--- config.mk ---
export PLATFORM = ihp-sg13g2
export DESIGN_NAME = mpm_port_driver
export DESIGN_NICKNAME = d
export VERILOG_FILES = /design/src/rtl/mpm_port_driver.sv
export SDC_FILE = /design/constraint.sdc
export NUM_CORES = 1
export LEC_CHECK = 0
export ABC_AREA = 0
export BUFFER_PORTS_ARGS = -buffer_cell sg13g2_buf_2
export CORE_MARGIN = 22
export CORE_UTILIZATION = 58
export CTS_BUF_LIST = sg13g2_buf_2 sg13g2_buf_4 sg13g2_buf_8
export DETAILED_ROUTE_END_ITERATION = 10
export MAX_ROUTING_LAYER = Metal4
export PLACE_DENSITY = 0.89
export REMOVE_ABC_BUFFERS = 1
export SYNTH_ARGS = -nofsm -noshare
export SYNTH_HDL_FRONTEND = slang
export SYNTH_SLANG_ARGS = --single-unit
--- constraint.sdc ---
create_clock -name clk -period 4.54 [get_ports clk]
set_input_delay 0.908 -clock clk [delete_from_list [all_inputs] [get_ports clk]]
set_output_delay 0.908 -clock clk [all_outputs]
set_load 0.03 [all_outputs]
--- src/rtl/mpm_port_driver.sv ---
// mpm_port_driver: client-side initiator for the LVT multi-port memory.
// Each port takes read/write requests on a valid/ready channel and drives the
// memory's addr/en/d buses. Read data comes back from q after READ_LATENCY
// cycles and goes into a per-port response FIFO, which the consumer drains on
// a valid/ready channel. A per-port credit counter ensures a read is only
// issued when its FIFO slot is reserved, so returning data is never dropped.
// Same-cycle address collisions are resolved with fixed priority: the lower
// port index wins, and the higher port retries on the next cycle.
//
// Optional feature macro: MPM_DRIVER_STATS_EN
//   defined   -> per-port saturating 16-bit collision-stall counters
//   undefined -> stall_count is tied to zero
module mpm_port_driver #(
  parameter int WIDTH        = 32,
  parameter int DEPTH        = 256,
  parameter int PORTS        = 4,
  parameter int READ_LATENCY = 1
) (
  input  logic                            clk,
  input  logic                            rst,
  input  logic [PORTS-1:0]                req_valid,
  output logic [PORTS-1:0]                req_ready,
  input  logic [PORTS-1:0]                req_write,
  input  logic [PORTS*$clog2(DEPTH)-1:0]  req_addr,
  input  logic [PORTS*WIDTH-1:0]          req_data,
  output logic [PORTS-1:0]                rsp_valid,
  input  logic [PORTS-1:0]                rsp_ready,
  output logic [PORTS*WIDTH-1:0]          rsp_data,
  output logic [PORTS*$clog2(DEPTH)-1:0]  mem_addr,
  output logic [PORTS-1:0]                mem_en,
  output logic [PORTS*WIDTH-1:0]          mem_d,
  input  logic [PORTS*WIDTH-1:0]          mem_q,
  output logic [PORTS*16-1:0]             stall_count
);

  localparam int AW = $clog2(DEPTH);
  // Response FIFO depth: covers every read in flight plus two queued entries.
  localparam int R  = READ_LATENCY + 2;
  localparam int PW = $clog2(R);
  localparam int CW = $clog2(R + 1);

  // Advance a circular FIFO pointer. R need not be a power of two.
  function automatic logic [PW-1:0] f_ptr_next(input logic [PW-1:0] p);
    return (p == PW'(R - 1)) ? '0 : p + 1'b1;
  endfunction

  // Increment a 16-bit counter and hold it at all-ones.
  function automatic logic [15:0] f_sat_inc16(input logic [15:0] v);
    return (v == 16'hFFFF) ? v : v + 16'd1;
  endfunction

  logic [PORTS-1:0]        w_collide;
  logic [PORTS-1:0]        w_issue;
  logic [PORTS-1:0]        w_rd_issue;
  logic [PORTS-1:0]        w_push;
  logic [PORTS-1:0]        w_pop;

  logic [READ_LATENCY-1:0] r_rd_vld_p [PORTS];
  logic [CW-1:0]           r_credit   [PORTS];
  logic [CW-1:0]           r_count    [PORTS];
  logic [PW-1:0]           r_wptr     [PORTS];
  logic [PW-1:0]           r_rptr     [PORTS];
  logic [WIDTH-1:0]        r_fifo     [PORTS][R];

  // Collision detection and issue arbitration. Ports are resolved in index
  // order so that port k sees the final issue decisions of all ports below it.
  always_comb begin
    w_collide = '0;
    w_issue   = '0;
    req_ready = '0;
    for (int k = 0; k < PORTS; k++) begin
      for (int j = 0; j < k; j++) begin
        if (w_issue[j] &&
            (req_addr[j*AW +: AW] == req_addr[k*AW +: AW]) &&
            (req_write[j] || req_write[k])) begin
          w_collide[k] = 1'b1;
        end
      end
      req_ready[k] = !rst && !w_collide[k] &&
                     (req_write[k] || (r_credit[k] != '0));
      w_issue[k]   = req_valid[k] && req_ready[k];
    end
  end

  // The memory address and data buses follow the request channel directly.
  // Only writes pulse the enable.
  always_comb begin
    mem_addr   = req_addr;
    mem_d      = req_data;
    mem_en     = w_issue & req_write;
    w_rd_issue = w_issue & ~req_write;
  end

  // Response channel view: the FIFO head plus push and pop strobes.
  always_comb begin
    rsp_valid = '0;
    rsp_data  = '0;
    w_push    = '0;
    w_pop     = '0;
    for (int k = 0; k < PORTS; k++) begin
      rsp_valid[k]              = (r_count[k] != '0);
      rsp_data[k*WIDTH +: WIDTH] = r_fifo[k][r_rptr[k]];
      w_push[k]                 = r_rd_vld_p[k][READ_LATENCY-1];
      w_pop[k]                  = rsp_valid[k] && rsp_ready[k];
    end
  end

  // Read pipeline: a valid bit walks READ_LATENCY stages and marks when q is due.
  always_ff @(posedge clk) begin
    for (int k = 0; k < PORTS; k++) begin
      if (rst) begin
        r_rd_vld_p[k] <= '0;
      end else begin
        r_rd_vld_p[k][0] <= w_rd_issue[k];
        for (int s = 1; s < READ_LATENCY; s++) begin
          r_rd_vld_p[k][s] <= r_rd_vld_p[k][s-1];
        end
      end
    end
  end

  // Credit counters: a read issue reserves a FIFO slot and a pop releases one.
  always_ff @(posedge clk) begin
    for (int k = 0; k < PORTS; k++) begin
      if (rst) begin
        r_credit[k] <= CW'(R);
      end else begin
        case ({w_rd_issue[k], w_pop[k]})
          2'b10:   r_credit[k] <= r_credit[k] - CW'(1);
          2'b01:   r_credit[k] <= r_credit[k] + CW'(1);
          default: r_credit[k] <= r_credit[k];
        endcase
      end
    end
  end

  // FIFO control: pointers and occupancy. Reset discards queued responses.
  always_ff @(posedge clk) begin
    for (int k = 0; k < PORTS; k++) begin
      if (rst) begin
        r_wptr[k]  <= '0;
        r_rptr[k]  <= '0;
        r_count[k] <= '0;
      end else begin
        if (w_push[k]) r_wptr[k] <= f_ptr_next(r_wptr[k]);
        if (w_pop[k])  r_rptr[k] <= f_ptr_next(r_rptr[k]);
        case ({w_push[k], w_pop[k]})
          2'b10:   r_count[k] <= r_count[k] + CW'(1);
          2'b01:   r_count[k] <= r_count[k] - CW'(1);
          default: r_count[k] <= r_count[k];
        endcase
      end
    end
  end

  // FIFO storage: capture q when a read exits the pipeline. Credits guarantee
  // a free slot, so the push is never blocked.
  always_ff @(posedge clk) begin
    for (int k = 0; k < PORTS; k++) begin
      if (w_push[k]) begin
        r_fifo[k][r_wptr[k]] <= mem_q[k*WIDTH +: WIDTH];
      end
    end
  end

`ifdef MPM_DRIVER_STATS_EN
  logic [15:0] r_stall [PORTS];

  // Stall statistics: count every cycle a port presents a request but is held
  // off by a lower-index port.
  always_ff @(posedge clk) begin
    for (int k = 0; k < PORTS; k++) begin
      if (rst) begin
        r_stall[k] <= '0;
      end else if (req_valid[k] && w_collide[k]) begin
        r_stall[k] <= f_sat_inc16(r_stall[k]);
      end
    end
  end

  // Pack the counters onto the output bus.
  always_comb begin
    stall_count = '0;
    for (int k = 0; k < PORTS; k++) begin
      stall_count[k*16 +: 16] = r_stall[k];
    end
  end
`else
  assign stall_count = '0;
`endif

endmodule
--- ihp-sg13g2_excerpts/config.mk ---
# From ihp-sg13g2/config.mk (excerpt)
# The design's config.mk overrides what is set with ?=.
export DONT_USE_CELLS += \
sg13g2_lgcp_1 \
sg13g2_sighold \
sg13g2_slgcp_1 \
sg13g2_dfrbp_2
export IO_PLACER_V ?= Metal2
export IO_PLACER_H ?= Metal3
export CORE_MARGIN ?= 17.5
export PLACE_DENSITY ?= 0.65
export MIN_ROUTING_LAYER    ?= Metal2
export MAX_ROUTING_LAYER    ?= Metal5
--- ihp-sg13g2_excerpts/tech.lef ---
# From ihp-sg13g2/lef/sg13g2_tech.lef (excerpt)
LAYER Metal2
  TYPE ROUTING ;
  DIRECTION VERTICAL ;
  PITCH 0.48 ;
  WIDTH 0.20 ;
END Metal2
LAYER Metal3
  TYPE ROUTING ;
  DIRECTION HORIZONTAL ;
  PITCH 0.42 ;
  WIDTH 0.20 ;
END Metal3
LAYER Metal4
  TYPE ROUTING ;
  DIRECTION VERTICAL ;
  PITCH 0.48 ;
  WIDTH 0.20 ;
END Metal4
LAYER Metal5
  TYPE ROUTING ;
  DIRECTION HORIZONTAL ;
  PITCH 0.42 ;
  WIDTH 0.20 ;
END Metal5
# From ihp-sg13g2/lef/sg13g2_stdcell.lef (excerpt)
SITE CoreSite
  CLASS CORE ;
  SIZE 0.48 BY 3.78 ;
END CoreSite
--- ihp-sg13g2_excerpts/setRC.tcl ---
# From ihp-sg13g2/setRC.tcl (excerpt)
# Resistance in kohm and capacitance in pF, per um of wire. Final timing uses extracted values instead.
set_layer_rc -layer Metal2 -resistance 2.53519E-03 -capacitance 1.69121E-04
set_layer_rc -layer Metal3 -resistance 1.54329E-03 -capacitance 1.82832E-04
set_layer_rc -layer Metal4 -resistance 6.31424E-04 -capacitance 1.66454E-04
set_layer_rc -layer Metal5 -resistance 6.84051E-04 -capacitance 8.57431E-05
set_wire_rc -signal -resistance 2.07259E-03 -capacitance 1.73072E-04
set_wire_rc -clock -resistance 2.48603E-03 -capacitance 1.44812E-04
--- ihp-sg13g2_excerpts/cells.lib ---
/* An excerpt, not the whole library; the values are those that the flow read. It holds, for a
   selection of cell families, the type with the most instances after synthesis of run 1. Some cells
   of the worst setup path after layout of run 1 are included. Delay tables are given for some arcs
   of that path, cut to the rows and columns near its slews and loads. Where several tables fit an
   arc's edges, the slowest sets its delay; tables that set no delay on this path are left out.
   Everything else is left out. */
/* ihp-sg13g2/lib/sg13g2_stdcell_typ_1p20V_25C.lib */
library (sg13g2_stdcell_typ_1p20V_25C) {
  delay_model : table_lookup;
  capacitive_load_unit (1,pf);
  leakage_power_unit : "1pW";
  time_unit : "1ns";
  voltage_unit : "1V";
  input_threshold_pct_fall : 50;
  input_threshold_pct_rise : 50;
  nom_temperature : 25;
  nom_voltage : 1.2;
  output_threshold_pct_fall : 50;
  output_threshold_pct_rise : 50;
  slew_lower_threshold_pct_fall : 20;
  slew_lower_threshold_pct_rise : 20;
  slew_upper_threshold_pct_fall : 80;
  slew_upper_threshold_pct_rise : 80;
  operating_conditions (sg13g2_stdcell_typ_1p20V_25C) {
    process : 1;
    temperature : 25;
    voltage : 1.2;
  }
  lu_table_template (TIMING_DELAY_7x7ds1) {
    variable_1 : input_net_transition;
    variable_2 : total_output_net_capacitance;
  }
  cell (sg13g2_a21oi_1) {
    area : 9.072;
    cell_leakage_power : 114.477;
    pin (Y) {
      direction : "output";
      function : "!((A1*A2)+B1)";
    }
    pin (A1) {
      direction : "input";
      capacitance : 0.00301392;
      rise_capacitance : 0.00298592;
      fall_capacitance : 0.00304192;
    }
    pin (A2) {
      direction : "input";
      capacitance : 0.00304949;
      rise_capacitance : 0.00309582;
      fall_capacitance : 0.00300316;
    }
    pin (B1) {
      direction : "input";
      capacitance : 0.00287829;
      rise_capacitance : 0.0029488;
      fall_capacitance : 0.00280779;
    }
  }
  cell (sg13g2_a221oi_1) {
    area : 14.5152;
    pin (Y) {
      direction : "output";
      function : "!((A1*A2)+(B1*B2)+C1)";
      timing () {
        related_pin : "B2";
        timing_sense : negative_unate;
        timing_type : combinational;
        when : "(A1 * !A2 * B1 * !C1)";
        cell_rise (TIMING_DELAY_7x7ds1) {
          index_1 ("0.0966, 0.174");
          index_2 ("0.001, 0.0234");
          values ( \
            "0.136267, 0.33759", \
            "0.157489, 0.364341" \
          );
        }
      }
    }
    pin (A1) {
      direction : "input";
      capacitance : 0.00296655;
      rise_capacitance : 0.00294125;
      fall_capacitance : 0.00299185;
    }
    pin (A2) {
      direction : "input";
      capacitance : 0.00300247;
      rise_capacitance : 0.00305076;
      fall_capacitance : 0.00295419;
    }
    pin (B1) {
      direction : "input";
      capacitance : 0.00292453;
      rise_capacitance : 0.00291621;
      fall_capacitance : 0.00293285;
    }
    pin (B2) {
      direction : "input";
      capacitance : 0.00302059;
      rise_capacitance : 0.00308525;
      fall_capacitance : 0.00295594;
    }
    pin (C1) {
      direction : "input";
      capacitance : 0.0028559;
      rise_capacitance : 0.00293337;
      fall_capacitance : 0.00277843;
    }
  }
  cell (sg13g2_and3_1) {
    area : 12.7008;
    pin (X) {
      direction : "output";
      function : "(A*B*C)";
      timing () {
        related_pin : "C";
        timing_sense : positive_unate;
        timing_type : combinational;
        cell_fall (TIMING_DELAY_7x7ds1) {
          index_1 ("0.0966, 0.174, 0.3294");
          index_2 ("0.001, 0.0234");
          values ( \
            "0.107598, 0.167", \
            "0.133672, 0.194448", \
            "0.171955, 0.236009" \
          );
        }
      }
    }
    pin (A) {
      direction : "input";
      capacitance : 0.00253572;
      rise_capacitance : 0.0025286;
      fall_capacitance : 0.00254283;
    }
    pin (B) {
      direction : "input";
      capacitance : 0.00251441;
      rise_capacitance : 0.00255653;
      fall_capacitance : 0.00247229;
    }
    pin (C) {
      direction : "input";
      capacitance : 0.00252248;
      rise_capacitance : 0.00257661;
      fall_capacitance : 0.00246835;
    }
  }
  cell (sg13g2_buf_1) {
    area : 7.2576;
    cell_leakage_power : 110.317;
    pin (X) {
      direction : "output";
      function : "A";
    }
    pin (A) {
      direction : "input";
      capacitance : 0.00226339;
      rise_capacitance : 0.00229273;
      fall_capacitance : 0.00223405;
    }
  }
  cell (sg13g2_buf_2) {
    area : 9.072;
    pin (X) {
      direction : "output";
      function : "A";
      timing () {
        related_pin : "A";
        timing_sense : positive_unate;
        timing_type : combinational;
        cell_fall (TIMING_DELAY_7x7ds1) {
          index_1 ("0.0186, 0.0966");
          index_2 ("0.001, 0.0468");
          values ( \
            "0.0610477, 0.122568", \
            "0.0973287, 0.160149" \
          );
        }
      }
    }
    pin (A) {
      direction : "input";
      capacitance : 0.00261926;
      rise_capacitance : 0.002663;
      fall_capacitance : 0.00257552;
    }
  }
  cell (sg13g2_dfrbpq_1) {
    area : 48.9888;
    cell_leakage_power : 510.516;
    pin (Q) {
      direction : "output";
      function : "IQ";
    }
    pin (CLK) {
      direction : "input";
      capacitance : 0.00276968;
      rise_capacitance : 0.00296935;
      fall_capacitance : 0.00253673;
    }
    pin (D) {
      direction : "input";
      capacitance : 0.00141962;
      rise_capacitance : 0.00140953;
      fall_capacitance : 0.00142972;
    }
    pin (RESET_B) {
      direction : "input";
      capacitance : 0.00508666;
      rise_capacitance : 0.00509659;
      fall_capacitance : 0.00507838;
    }
    ff (IQ,IQN) {
      clear : "RESET_B'";
      clocked_on : "CLK";
      next_state : "D";
    }
  }
  cell (sg13g2_mux2_1) {
    area : 18.144;
    cell_leakage_power : 246.339;
    pin (X) {
      direction : "output";
      function : "(!S*A0)+(S*A1)";
    }
    pin (A0) {
      direction : "input";
      capacitance : 0.00278055;
      rise_capacitance : 0.00282301;
      fall_capacitance : 0.00273808;
    }
    pin (A1) {
      direction : "input";
      capacitance : 0.00288461;
      rise_capacitance : 0.0029269;
      fall_capacitance : 0.00284232;
    }
    pin (S) {
      direction : "input";
      capacitance : 0.00505031;
      rise_capacitance : 0.00509659;
      fall_capacitance : 0.00500403;
    }
  }
  cell (sg13g2_nand2_1) {
    area : 7.2576;
    cell_leakage_power : 81.2456;
    pin (Y) {
      direction : "output";
      function : "!(A*B)";
    }
    pin (A) {
      direction : "input";
      capacitance : 0.00288593;
      rise_capacitance : 0.00292764;
      fall_capacitance : 0.00284422;
    }
    pin (B) {
      direction : "input";
      capacitance : 0.00297812;
      rise_capacitance : 0.00309603;
      fall_capacitance : 0.0028602;
    }
  }
  cell (sg13g2_nor4_2) {
    area : 21.7728;
    pin (Y) {
      direction : "output";
      function : "!(A+B+C+D)";
      timing () {
        related_pin : "B";
        timing_sense : negative_unate;
        timing_type : combinational;
        cell_rise (TIMING_DELAY_7x7ds1) {
          index_1 ("0.0966, 0.174, 0.3294");
          index_2 ("0.001, 0.0468, 0.078");
          values ( \
            "0.131772, 0.407908, 0.592791", \
            "0.148284, 0.429142, 0.614416", \
            "0.171035, 0.469407, 0.655678" \
          );
        }
      }
    }
    pin (A) {
      direction : "input";
      capacitance : 0.00575888;
      rise_capacitance : 0.00569235;
      fall_capacitance : 0.0058254;
    }
    pin (B) {
      direction : "input";
      capacitance : 0.00571716;
      rise_capacitance : 0.00569981;
      fall_capacitance : 0.0057345;
    }
    pin (C) {
      direction : "input";
      capacitance : 0.00567206;
      rise_capacitance : 0.00570015;
      fall_capacitance : 0.00564397;
    }
    pin (D) {
      direction : "input";
      capacitance : 0.00553397;
      rise_capacitance : 0.00571868;
      fall_capacitance : 0.00534926;
    }
  }
}
# Use of the excerpt's cells after synthesis of run 1
[synth_cell_usage]
columns = ["cell", "n", "total_area_um2"]
rows = [
  ["dfrbpq_1", 420, 20575.3],
  ["mux2_1", 388, 7039.9],
  ["buf_1", 357, 2591.0],
  ["a21oi_1", 151, 1369.9],
  ["nand2_1", 151, 1095.9],
  ["a221oi_1", 7, 101.6],
  ["buf_2", 4, 36.3],
  ["nor4_2", 2, 43.5],
  ["and3_1", 1, 12.7],
  ["other types (26)", 471, 4639.3],
  ["all cells", 1952, 37505.4],
]

# Worst setup path after layout of run 1, arc by arc
# Extracted parasitics: loads include the wires, and delays are computed at the effective capacitance, not at the whole load.
[layout_path_start]
kind = "in2out"
port_arrival_ns = 0.9080
[layout_arcs]
columns = ["cell", "arc", "edges", "input_wire_delay_ns", "in_slew_ns", "load_pF", "cell_delay_ns"]
rows = [
  ["buf_2", "A to X", "fall to fall", 0.0001, 0.0002, 0.0293, 0.0901],
  ["xor2_1", "B to X", "fall to fall", 0.0002, 0.0561, 0.0178, 0.1421],
  ["nor4_2", "B to Y", "fall to rise", 0.0005, 0.1231, 0.0114, 0.2005],
  ["nand4_1", "A to Y", "rise to fall", 0.0002, 0.1560, 0.0090, 0.1680],
  ["a221oi_1", "B2 to Y", "fall to rise", 0.0001, 0.1456, 0.0220, 0.3411],
  ["a221oi_1", "A1 to Y", "rise to fall", 0.0002, 0.3305, 0.0142, 0.2342],
  ["and3_1", "C to X", "fall to fall", 0.0003, 0.1756, 0.0067, 0.1496],
  ["buf_2", "A to X", "fall to fall", 0.0001, 0.0356, 0.0352, 0.1146],
]
[layout_capture]
t_arrival_ns = 2.3504
required_ns = 3.6320
setup_slack_ns = 1.2816

==> results of run 1 <==
[area by class of cell]
type / count / area [µm²]
clock buffer: 65 / 1530
clock inverter: 3 / 18.1
fill: 2832 / 20400
inverter: 17 / 92.5
multi-input combinational: 1147 / 14100
sequential: 420 / 20600
tie: 484 / 3510
timing repair buffer: 475 / 4070
[layer usage]
metal | GRT usage, % | part of all wire (%) | vias up | routed length [µm]
Metal5 | - | 0 | - | 0
Metal3 | 26.5 | 53 | 353 | 51200
Metal4 | 0.189 | 1.8 | 0 | 1770
Metal1 | - | - | 7550 | -
Metal2 | 28.8 | 45 | 7134 | 43700
[power by group]
part           total, mW  switching, mW  internal (mW)
combinational       1.71          0.968          0.741
sequential          5.99          0.232           5.76
clock               1.96          0.902           1.06
[worst paths after layout]
path	to	slack, ns
setup reg to reg	r_fifo[0][77]	2.52
setup / recovery	mem_en[3]	1.28
hold reg to reg	r_fifo[2][68]	0.32
hold / removal	r_fifo[2][68]	0.32
[worst reg2reg max path: stages (launching register included)]
cell,delay [ns]
dfrbpq_1,0.24
inv_1,0.09
nor3_1,0.72
buf_1,0.34
buf_1,0.30
mux2_1,0.23
[state kept, by name, summed over array words and instances (netlist names)]
| register | cells |
|---|---|
| r_count | 8 |
| r_fifo | 384 |
| r_credit | 8 |
| r_rd_vld_p | 4 |
| r_rptr | 8 |
| r_wptr | 8 |
[stage by stage]
stage / setup slack [ns] / hold WS [ns] / util [%] / std cells / instance area [µm²]
floorplan: 1.49 / 0.282 / - / 2068 / 38300
global placement: 1.43 / 0.306 / 65.8 / 2543 / 42300
detailed placement: 1.35 / 0.307 / 65.8 / 2543 / 42300
CTS: 1.35 / 0.316 / 68.2 / 2611 / 43900
global route: 1.22 / 0.320 / 68.2 / 2611 / 43900
finish: 1.28 / 0.316 / 68.2 / 2611 / 43900
[cell usage after synthesis, drive strengths merged]
master | instances | area [µm²]
nand2 | 151 | 1100
o21ai | 144 | 1310
tiehi | 1 | 7.26
nand4 | 8 | 87.1
mux2 | 388 | 7040
tielo | 1 | 7.26
or2 | 9 | 81.6
nor3 | 23 | 223
nor4 | 5 | 76.2
a21o | 1 | 12.7
nor2b | 102 | 929
nor2 | 32 | 236
xnor2 | 43 | 624
nand3 | 7 | 63.5
a21oi | 151 | 1370
and3 | 1 | 12.7
and2 | 38 | 345
nand3b | 7 | 88.9
nand2b | 8 | 78.0
a22oi | 2 | 21.7
dfrbpq | 420 | 20600
inv | 17 | 92.5
a221oi | 7 | 102
xor2 | 17 | 247
and4 | 3 | 43.5
buf | 366 | 2740
[logic make-up (layout without fill, tap and decap cells)]
family                    after synthesis  in the layout  share of synthesized area (%)
AOI/OAI and AO/OA                     305            305                           7.50
xor gates and xnor gates               60             60                           2.32
buffers and inverters                 383            560                           7.55
DFF                                   420            420                           54.9
muxes                                 388            388                           18.8
other                                   2            484                         0.0387
and+or+nand+nor                       394            394                           8.96
==> impl_metrics.json, run 1 <==
{
  "outcome": "finished, final reports clean",
  "core_area_um2": 64300,
  "root_buffer": "buf_8",
  "setup_viol": 0,
  "dr.first_iter.drc_count": 895,
  "gp_congestion": 0.807,
  "total_power_mw": 9.66,
  "chipHeight_um": 298,
  "synthCells": 1952,
  "skew_ns": 0.0140,
  "route.detailed.drc": 0,
  "hold_viol_final": 0,
  "antenna_found_initial": 0,
  "first_pass_iters": 4,
  "path_buf_inv": 2,
  "arrival_ns": 2.35,
  "ys_seq_area_share_pct": 54.9,
  "cts_resized": 0,
  "hp-start": "r_fifo[2][68]",
  "crit_family": "compound AO/OA/AOI/OAI gates",
  "postCtsSetupBuffers": 0,
  "grt-ovfl-total": 0,
  "clkLatencyLatePin_ns": 0.31,
  "finalNetCount": 2909,
  "leakage_nw": 1580,
  "grt_max_degree": 9,
  "cp_max_fo": 4,
  "layout_common_cells": "420 x dfrbpq_1, 420 x tiehi, 388 x mux2_1",
  "clkSlewWorstSetupHoldPaths_ns": 0.03,
  "synth_seq_cells": 420,
  "die_w_um": 298,
  "synth_area_um2": 37500,
  "max_slew.worst_pin.slew_ns": 0.930,
  "slowest_delay_ns": 0.34,
  "final_antenna_net_count": 0,
  "tritoncts": "built",
  "cp-start-kind": "input pin",
  "grt_first_pass_wirelength_um": 138000,
  "slew_headroom_pct": 62.9,
  "peakVddDrop_v": 0.00312,
  "wire_per_inst_um": 37.0,
  "io_buffers": 345,
  "maxCapViolations": 0,
  "power.density_nw_per_um2": 220,
  "crit_required_ns": 3.63,
  "htree_levels": 3,
  "path_class": "input pin to primary output",
  "crit_cells": 8,
  "ys_types": 35,
  "cts_hold_buf": 0,
  "fmax_mhz": 307,
  "r2r-start": "r_rd_vld_p[0]",
  "drive_gt1_share_pct": 16.0,
  "syn_to_final_growth_pct": 17.0,
  "min_period_ns": 3.26,
  "clock_sinks": 420,
  "min_path_cells": 1,
  "post-route-period-util_pct": 71.8,
  "grt_pass1_vias": 15900,
  "grt_use_total_pct": 19.2,
  "end_kind": "primary output",
  "start_util_pct": 58.3,
  "yosysWarnings": 1,
  "die-area_um2": 89000,
  "slew_viol_final": 0,
  "crit_slowest_cell": "a221oi_1",
  "rsz0062_at_grt": "no",
  "avgSynthCellArea_um2": 19.2,
  "taps": 0,
  "wl_um": 96700,
  "rr_worst_depth": 5,
  "setup_tns_ns": 0,
  "cts_buffers": 62,
  "vias": 15000,
  "fp-row-count": 67,
  "clk_path_buf_depth": 3,
  "critPathLaunch": "req_addr[1]",
  "viasPerCell": 5.76,
  "hpwl_um": 77000,
  "hold_path_class": "register to register",
  "drv_fanout": 0,
  "pin_count": 666,
  "path_cells": "buf_2 > xor2_1 > nor4_2 > nand4_1 > a221oi_1 > a221oi_1 > and3_1 > buf_2",
  "diodes": 0
}
Note: power is estimated with default switching activity, not from simulation.
==> run 2: changes to the inputs <==
- ABC_AREA: 0 -> 1
- CORE_UTILIZATION: 58 -> 54
- PLACE_DENSITY: 0.89 -> 0.83
- clock period: 4.54 -> 3.3 ns (I/O delays scaled with it)
==> run 2 against run 1 <==
Effect of this change: count of clock-buffer cells in the layout did not move; synthesized cell count increased by 38%; flip-flop and latch count stayed put; critical endpoint is now rsp_data[82]; highest routed layer unchanged; final area up 3.6%; non-clock buffer count grew 59; clock skew fell by 0.0017 ns; wire length grew 18%; combinational power rose to 2.6 times the previous value; sequential power is 46% higher; clock power increased by 39%; largest cell class unchanged; setup slack lost 0.45 ns; critical path depth is 1 lower.
==> impl_metrics.json, run 2 <==
{
  "outcome": "finished, final reports clean",
  "yosysMostFrequentCell": "o21ai_1",
  "cts_resized": 0,
  "grt_max_degree": 9,
  "grt_use_total_pct": 20.4,
  "rsz0062_at_grt": "no",
  "crit_required_ns": 2.64,
  "route.detailed.drc": 0,
  "arrival_ns": 1.81,
  "cts_buffers": 62,
  "avgSynthCellArea_um2": 14.4,
  "metal4_length_um": 3410,
  "start_util_pct": 54.8,
  "dp_cells": 3317,
  "slew_viol_final": 0,
  "layout_common_cells": "535 x o21ai_1, 455 x nand2_1, 420 x dfrbpq_1, 420 x tiehi, 345 x buf_2",
  "die-area_um2": 97400,
  "setup_viol": 0,
  "r2r-start": "r_credit[0][0]",
  "yosys.area.top_type": "dfrbpq_1",
  "root_buffer": "buf_8",
  "synthCells": 2690,
  "max_slew.worst_pin.slew_ns": 0.500,
  "yosysWarnings": 1,
  "path_class": "register to primary output",
  "rr_endpoint": "r_credit[3][1]",
  "peakVddDrop_v": 0.00729,
  "cp-start-kind": "register",
  "power.density_nw_per_um2": 349,
  "clkSlewWorstSetupHoldPaths_ns": 0.03,
  "pin_count": 666,
  "wire_per_inst_um": 33.6,
  "post-route-period-util_pct": 74.9,
  "final_antenna_net_count": 0,
  "skew_ns": 0.0123,
  "end_kind": "primary output",
  "finalNetCount": 3683,
  "maxCapViolations": 0,
  "dr.first_iter.drc_count": 1295,
  "grt-ovfl-total": 0,
  "htree_levels": 3,
  "dominantRegCellSynth": "dfrbpq_1",
  "dr_wl_metal3_um": 59400,
  "total_power_mw": 15.9,
  "hpwl_um": 89500,
  "gp_congestion": 0.748,
  "postCtsSetupBuffers": 0,
  "core_area_um2": 70900,
  "cp_max_fo": 8,
  "drv_fanout": 0,
  "taps": 0,
  "wl_metal2_um": 51000,
  "drive_gt1_share_pct": 12.8,
  "place_area_um2": 43900,
  "wl_um": 114000,
  "grt_first_pass_wirelength_um": 159000,
  "syn_to_final_growth_pct": 17.1,
  "rr_worst_depth": 14,
  "r2r_slack_ns": 1.62,
  "min_period_ns": 2.47,
  "clkLatencyLatePin_ns": 0.32,
  "io_buffers": 345,
  "critPathLaunch": "r_rptr[2][0]",
  "synth_area_um2": 38800,
  "grt_pass1_vias": 18500,
  "holdWs_ns": 0.288,
  "design_area_um2": 45500,
  "slew_headroom_pct": 80.0,
  "first_pass_iters": 6,
  "die_w_um": 312,
  "cp-endpoint": "rsp_data[82]",
  "cts_hold_buf": 0,
  "viasPerCell": 5.63,
  "leakage_nw": 1860,
  "synth_area_leaders": "dfrbpq_1 53%, o21ai_1 12%, nand2_1 8.5%, buf_1 7.0%, nand2b_1 6.1%",
  "tritoncts": "built",
  "hold_viol_final": 0,
  "ys_types": 34,
  "synth_seq_cells": 420,
  "vias": 19000,
  "setup_tns_ns": 0,
  "fp-row-count": 70,
  "antenna_found_initial": 0,
  "synth_common_cells": "535 x o21ai_1, 455 x nand2_1, 420 x dfrbpq_1",
  "clock_sinks": 420,
  "largest_reg_flops": 384,
  "stdcell_count": 3383,
  "clk_path_buf_depth": 3,
  "fmax_mhz": 405,
  "chipHeight_um": 312,
  "ys_seq_area_share_pct": 53.0,
  "diodes": 0,
  "hold_path_class": "register to register",
  "final_common_cell": "o21ai_1",
  "synth_top_area_share_pct": 53.0
}
run 2: cell count changes after synthesis, moves of 9 or more:
cell      before  now
nor3_1        21    7
mux2_1       388    1
nand2b_1       7  262
nor2_1        31   40
xnor2_1       43   24
nor2b_1      101    5
nand3_1        7  162
buf_1        357  375
a21oi_1      151   18
o21ai_1      144  535
and2_1        38    2
inv_1         17  314
nand2_1      151  455
nand2_2        0    9
run 2: cell families after synthesis:
logic type,Yosys count,share of synthesized area (%)
AO/OA/AOI/OAI,565,13.3
XOR/XNOR,36,1.35
buffers and inverters,707,12.0
flip-flops,420,53.0
multiplexers,1,0.0467
other,2,0.0374
AND/OR/NAND/NOR,959,20.3
run 2: power breakdown:
part,switching [mW],internal [mW],total (mW)
combinational,2.79,1.59,4.38
clock,1.28,1.45,2.73
sequential,0.431,8.32,8.75
run 2: stage by stage:
step / setup slack [ns] / utilization, %
after global routing: 0.598 / 64.1
after floorplan: 0.600 / -
after CTS: 0.751 / 64.1
final: 0.830 / 64.1
after global placement: 0.943 / 62.0
after detailed placement: 0.903 / 62.0
run 2: critical path, cell delays in order (launching register included):
cell      delay, ns
dfrbpq_1       0.17
inv_1          0.17
nand2_1        0.31
buf_1          0.21
buf_1          0.18
buf_1          0.18
o21ai_1        0.13
buf_2          0.15
run 2: how the worst min path moves through the flow:
stage,startpoint,end,slack [ns],cells past startpoint
final,r_fifo[3][47],r_fifo[3][47],0.29,2
after global routing,r_fifo[2][89],r_fifo[2][89],0.30,2
after CTS,r_fifo[1][45],r_fifo[1][45],0.29,2
after detailed placement,r_fifo[2][75],r_fifo[2][75],0.28,2
after global placement,r_fifo[1][75],r_fifo[1][75],0.27,2
after floorplan,r_fifo[0][32],r_fifo[0][32],0.27,2
run 2: cell type report:
| class | count | area (µm²) |
|---|---|---|
| multi-input combinational | 1561 | 13600 |
| timing repair buffer | 534 | 4500 |
| tie | 484 | 3510 |
| sequential | 420 | 20600 |
| inverter | 318 | 1740 |
| clock buffer | 65 | 1530 |
| fill | 3640 | 25400 |
| clock inverter | 1 | 10.9 |
run 2: metal layers:
| layer | vias up | part of all wire, % | global-route usage (%) |
|---|---|---|---|
| Metal1 | 9512 | - | - |
| Metal2 | 8864 | 45 | 31.4 |
| Metal3 | 661 | 52 | 27.9 |
| Metal4 | 0 | 3.0 | 0.0700 |
| Metal5 | - | 0 | - |
==> run 3: changes to the inputs <==
- ABC_AREA: 1 -> 0
- PLACE_DENSITY: 0.83 -> 0.84
- clock period: 3.3 -> 2.3 ns (I/O delays scaled with it)
==> run 3 against run 2 <==
Effect of this change: clock power increased by 43%; core utilization increased by 0.099 points; register-to-register slack got worse by 1.0 ns; flip-flop and latch count unchanged; critical path depth increased by 1; die area decreased by 2.9%; sequential power increased by 35%; total power increased by 20%; final area decreased by 3.0%; critical endpoint is now mem_en[3]; global-route usage decreased by 2.1 points; final cell count decreased by 22%; via count decreased by 22%.
==> impl_metrics.json, run 3 (same netlist as run 1, synthesis figures left out) <==
{
  "seqPwrFrac_pct": 62.0,
  "layout_common_cells": "420 x dfrbpq_1, 420 x tiehi, 388 x mux2_1",
  "viasPerCell": 5.65,
  "gp_congestion": 0.802,
  "design_area_um2": 44100,
  "fill_cells": 3234,
  "multi_input_area_um2": 14100,
  "rr_worst_depth": 8,
  "core_area_um2": 68600,
  "seqCellArea_um2": 20600,
  "outcome": "finished, final reports clean",
  "power.density_nw_per_um2": 433,
  "slowest_delay_ns": 0.24,
  "hpwl_um": 77200,
  "wire_per_inst_um": 37.3,
  "hold_viol_final": 0,
  "rsz0062_at_grt": "no",
  "grt_pass1_vias": 16000,
  "path_buf_inv": 2,
  "r2r-start": "r_credit[0][0]",
  "peakVddDrop_v": 0.00772,
  "first_pass_iters": 4,
  "clock_sinks": 420,
  "dr.first_iter.drc_count": 923,
  "cts_buffers": 62,
  "clkSlewWorstSetupHoldPaths_ns": 0.03,
  "crit_family": "simple AND/OR/NAND/NOR gates",
  "finalNetCount": 2929,
  "setup_viol": 0,
  "wl_um": 98000,
  "drive_gt1_share_pct": 16.3,
  "cts_resized": 0,
  "clkPwrFrac_pct": 20.5,
  "route.detailed.drc": 0,
  "syn_to_final_growth_pct": 17.5,
  "clkLatencyLatePin_ns": 0.33,
  "slew_headroom_pct": 74.1,
  "leakage_nw": 1820,
  "die_w_um": 308,
  "clk_path_buf_depth": 3,
  "cp-start-kind": "input pin",
  "postCtsSetupBuffers": 0,
  "slew_viol_final": 0,
  "path_cells": "buf_2 > xnor2_1 > nand4_1 > nor3_1 > a221oi_1 > a221oi_1 > and3_1 > buf_2",
  "r2r_slack_ns": 0.59,
  "fp-row-count": 69,
  "htree_levels": 3,
  "die-area_um2": 94600,
  "pin_count": 666,
  "arrival_ns": 1.70,
  "antenna_found_initial": 0,
  "largest_reg_flops": 384,
  "grt-ovfl-total": 0,
  "vias": 14900,
  "p_sw_mw": 4.15,
  "hold_path_class": "input pin to register",
  "whs_endpoint": "r_count[0][1]",
  "cp_max_fo": 4,
  "taps": 0,
  "skew_ns": 0.0115,
  "setup_tns_ns": 0,
  "combinationalPowerShare_pct": 17.6,
  "hp-start": "rsp_ready[0]",
  "grt_use_total_pct": 18.3,
  "min_period_ns": 2.16,
  "start_util_pct": 54.7,
  "p_int_mw": 15.0,
  "diodes": 0,
  "drv_fanout": 0,
  "tritoncts": "built",
  "path_class": "input pin to primary output",
  "grt_max_degree": 9,
  "maxCapViolations": 0,
  "end_kind": "primary output",
  "max_slew.worst_pin.slew_ns": 0.649,
  "root_buffer": "buf_8",
  "crit_required_ns": 1.84,
  "grt_first_pass_wirelength_um": 138000,
  "final_antenna_net_count": 0,
  "place_area_um2": 42500,
  "rr_endpoint": "r_credit[3][0]",
  "switching_share_pct": 21.7,
  "min_path_cells": 2,
  "fmax_mhz": 463,
  "post-route-period-util_pct": 94.0,
  "chipHeight_um": 308,
  "crit_slowest_cell": "a221oi_1",
  "cts_hold_buf": 0,
  "io_buffers": 345
}
-- run 3: cell count changes in the layout (fill, tap and decap cells not counted), sizes merged, moves of 19 or more --
cell / previous run / this run
o21ai: 535 / 144
mux2: 1 / 388
nand2: 464 / 151
inv: 319 / 18
nand2b: 263 / 8
nand3: 162 / 7
a21oi: 20 / 151
nor2b: 7 / 102
buf: 599 / 561
and2: 2 / 38
xnor2: 24 / 43
-- run 3: power groups by stage --
stage / sequential (mW) / clock, mW / combinational, mW
after floorplan: 11.8 / 0 / 2.19
after global placement: 11.8 / 0 / 3.26
after detailed placement: 11.9 / 0 / 3.32
after CTS: 11.8 / 3.94 / 3.36
after global routing: 11.9 / 4.18 / 3.62
final: 11.8 / 3.91 / 3.36
-- run 3: worst reg2reg max path, stage by stage (launching register included) --
cell and delay (ns):
dfrbpq_1 0.28, nor3_2 0.09, nor2_2 0.11, and4_1 0.18
a221oi_1 0.11, buf_1 0.12, a221oi_1 0.37, mux2_1 0.24
a22oi_1 0.08
-- run 3: stage by stage --
step | power, mW | worst slack [ns] | instances | hold WS, ns | utilization (%)
floorplan | 14.0 | -0.000922 | 2068 | 0.282 | -
CTS | 19.1 | 0.118 | 2630 | 0.275 | 64.2
global placement | 15.1 | 0.173 | 2563 | 0.306 | 62.0
global route | 19.7 | 0.00425 | 2630 | 0.269 | 64.2
detailed placement | 15.2 | 0.123 | 2563 | 0.307 | 62.0
finish | 19.1 | 0.139 | 2630 | 0.312 | 64.2
-- run 3: final cells by class --
| type | instances | share of cell area, % |
|---|---|---|
| inverters | 17 | 0.210 |
| repair buffers | 495 | 9.62 |
| flip-flops and latches | 420 | 46.7 |
| clock buffers | 66 | 3.53 |
| tie cells | 484 | 7.97 |
| multi-input cells | 1147 | 32.0 |
| clock inverters | 1 | 0.0124 |
-- run 3: how the worst max path moves through the flow --
stage,startpoint,to,slack [ns],depth (start not counted)
3_3_place_gp,req_addr[12],mem_en[3],0.17,8
4_1_cts,req_addr[2],mem_en[3],0.12,8
5_1_grt,req_addr[2],mem_en[3],0.004,8
3_5_place_dp,req_addr[2],mem_en[3],0.12,8
2_1_floorplan,r_rd_vld_p[3],r_fifo[3][64],-0.0009,3
6_report,req_addr[2],mem_en[3],0.14,8
-- run 3: per-layer routing --
| layer | global-route usage (%) | vias up | routed length [µm] |
|---|---|---|---|
| Metal1 | - | 7586 | - |
| Metal2 | 27.3 | 7030 | 44100 |
| Metal3 | 25.7 | 241 | 52500 |
| Metal4 | 0.105 | 0 | 1500 |
| Metal5 | - | - | 0 |
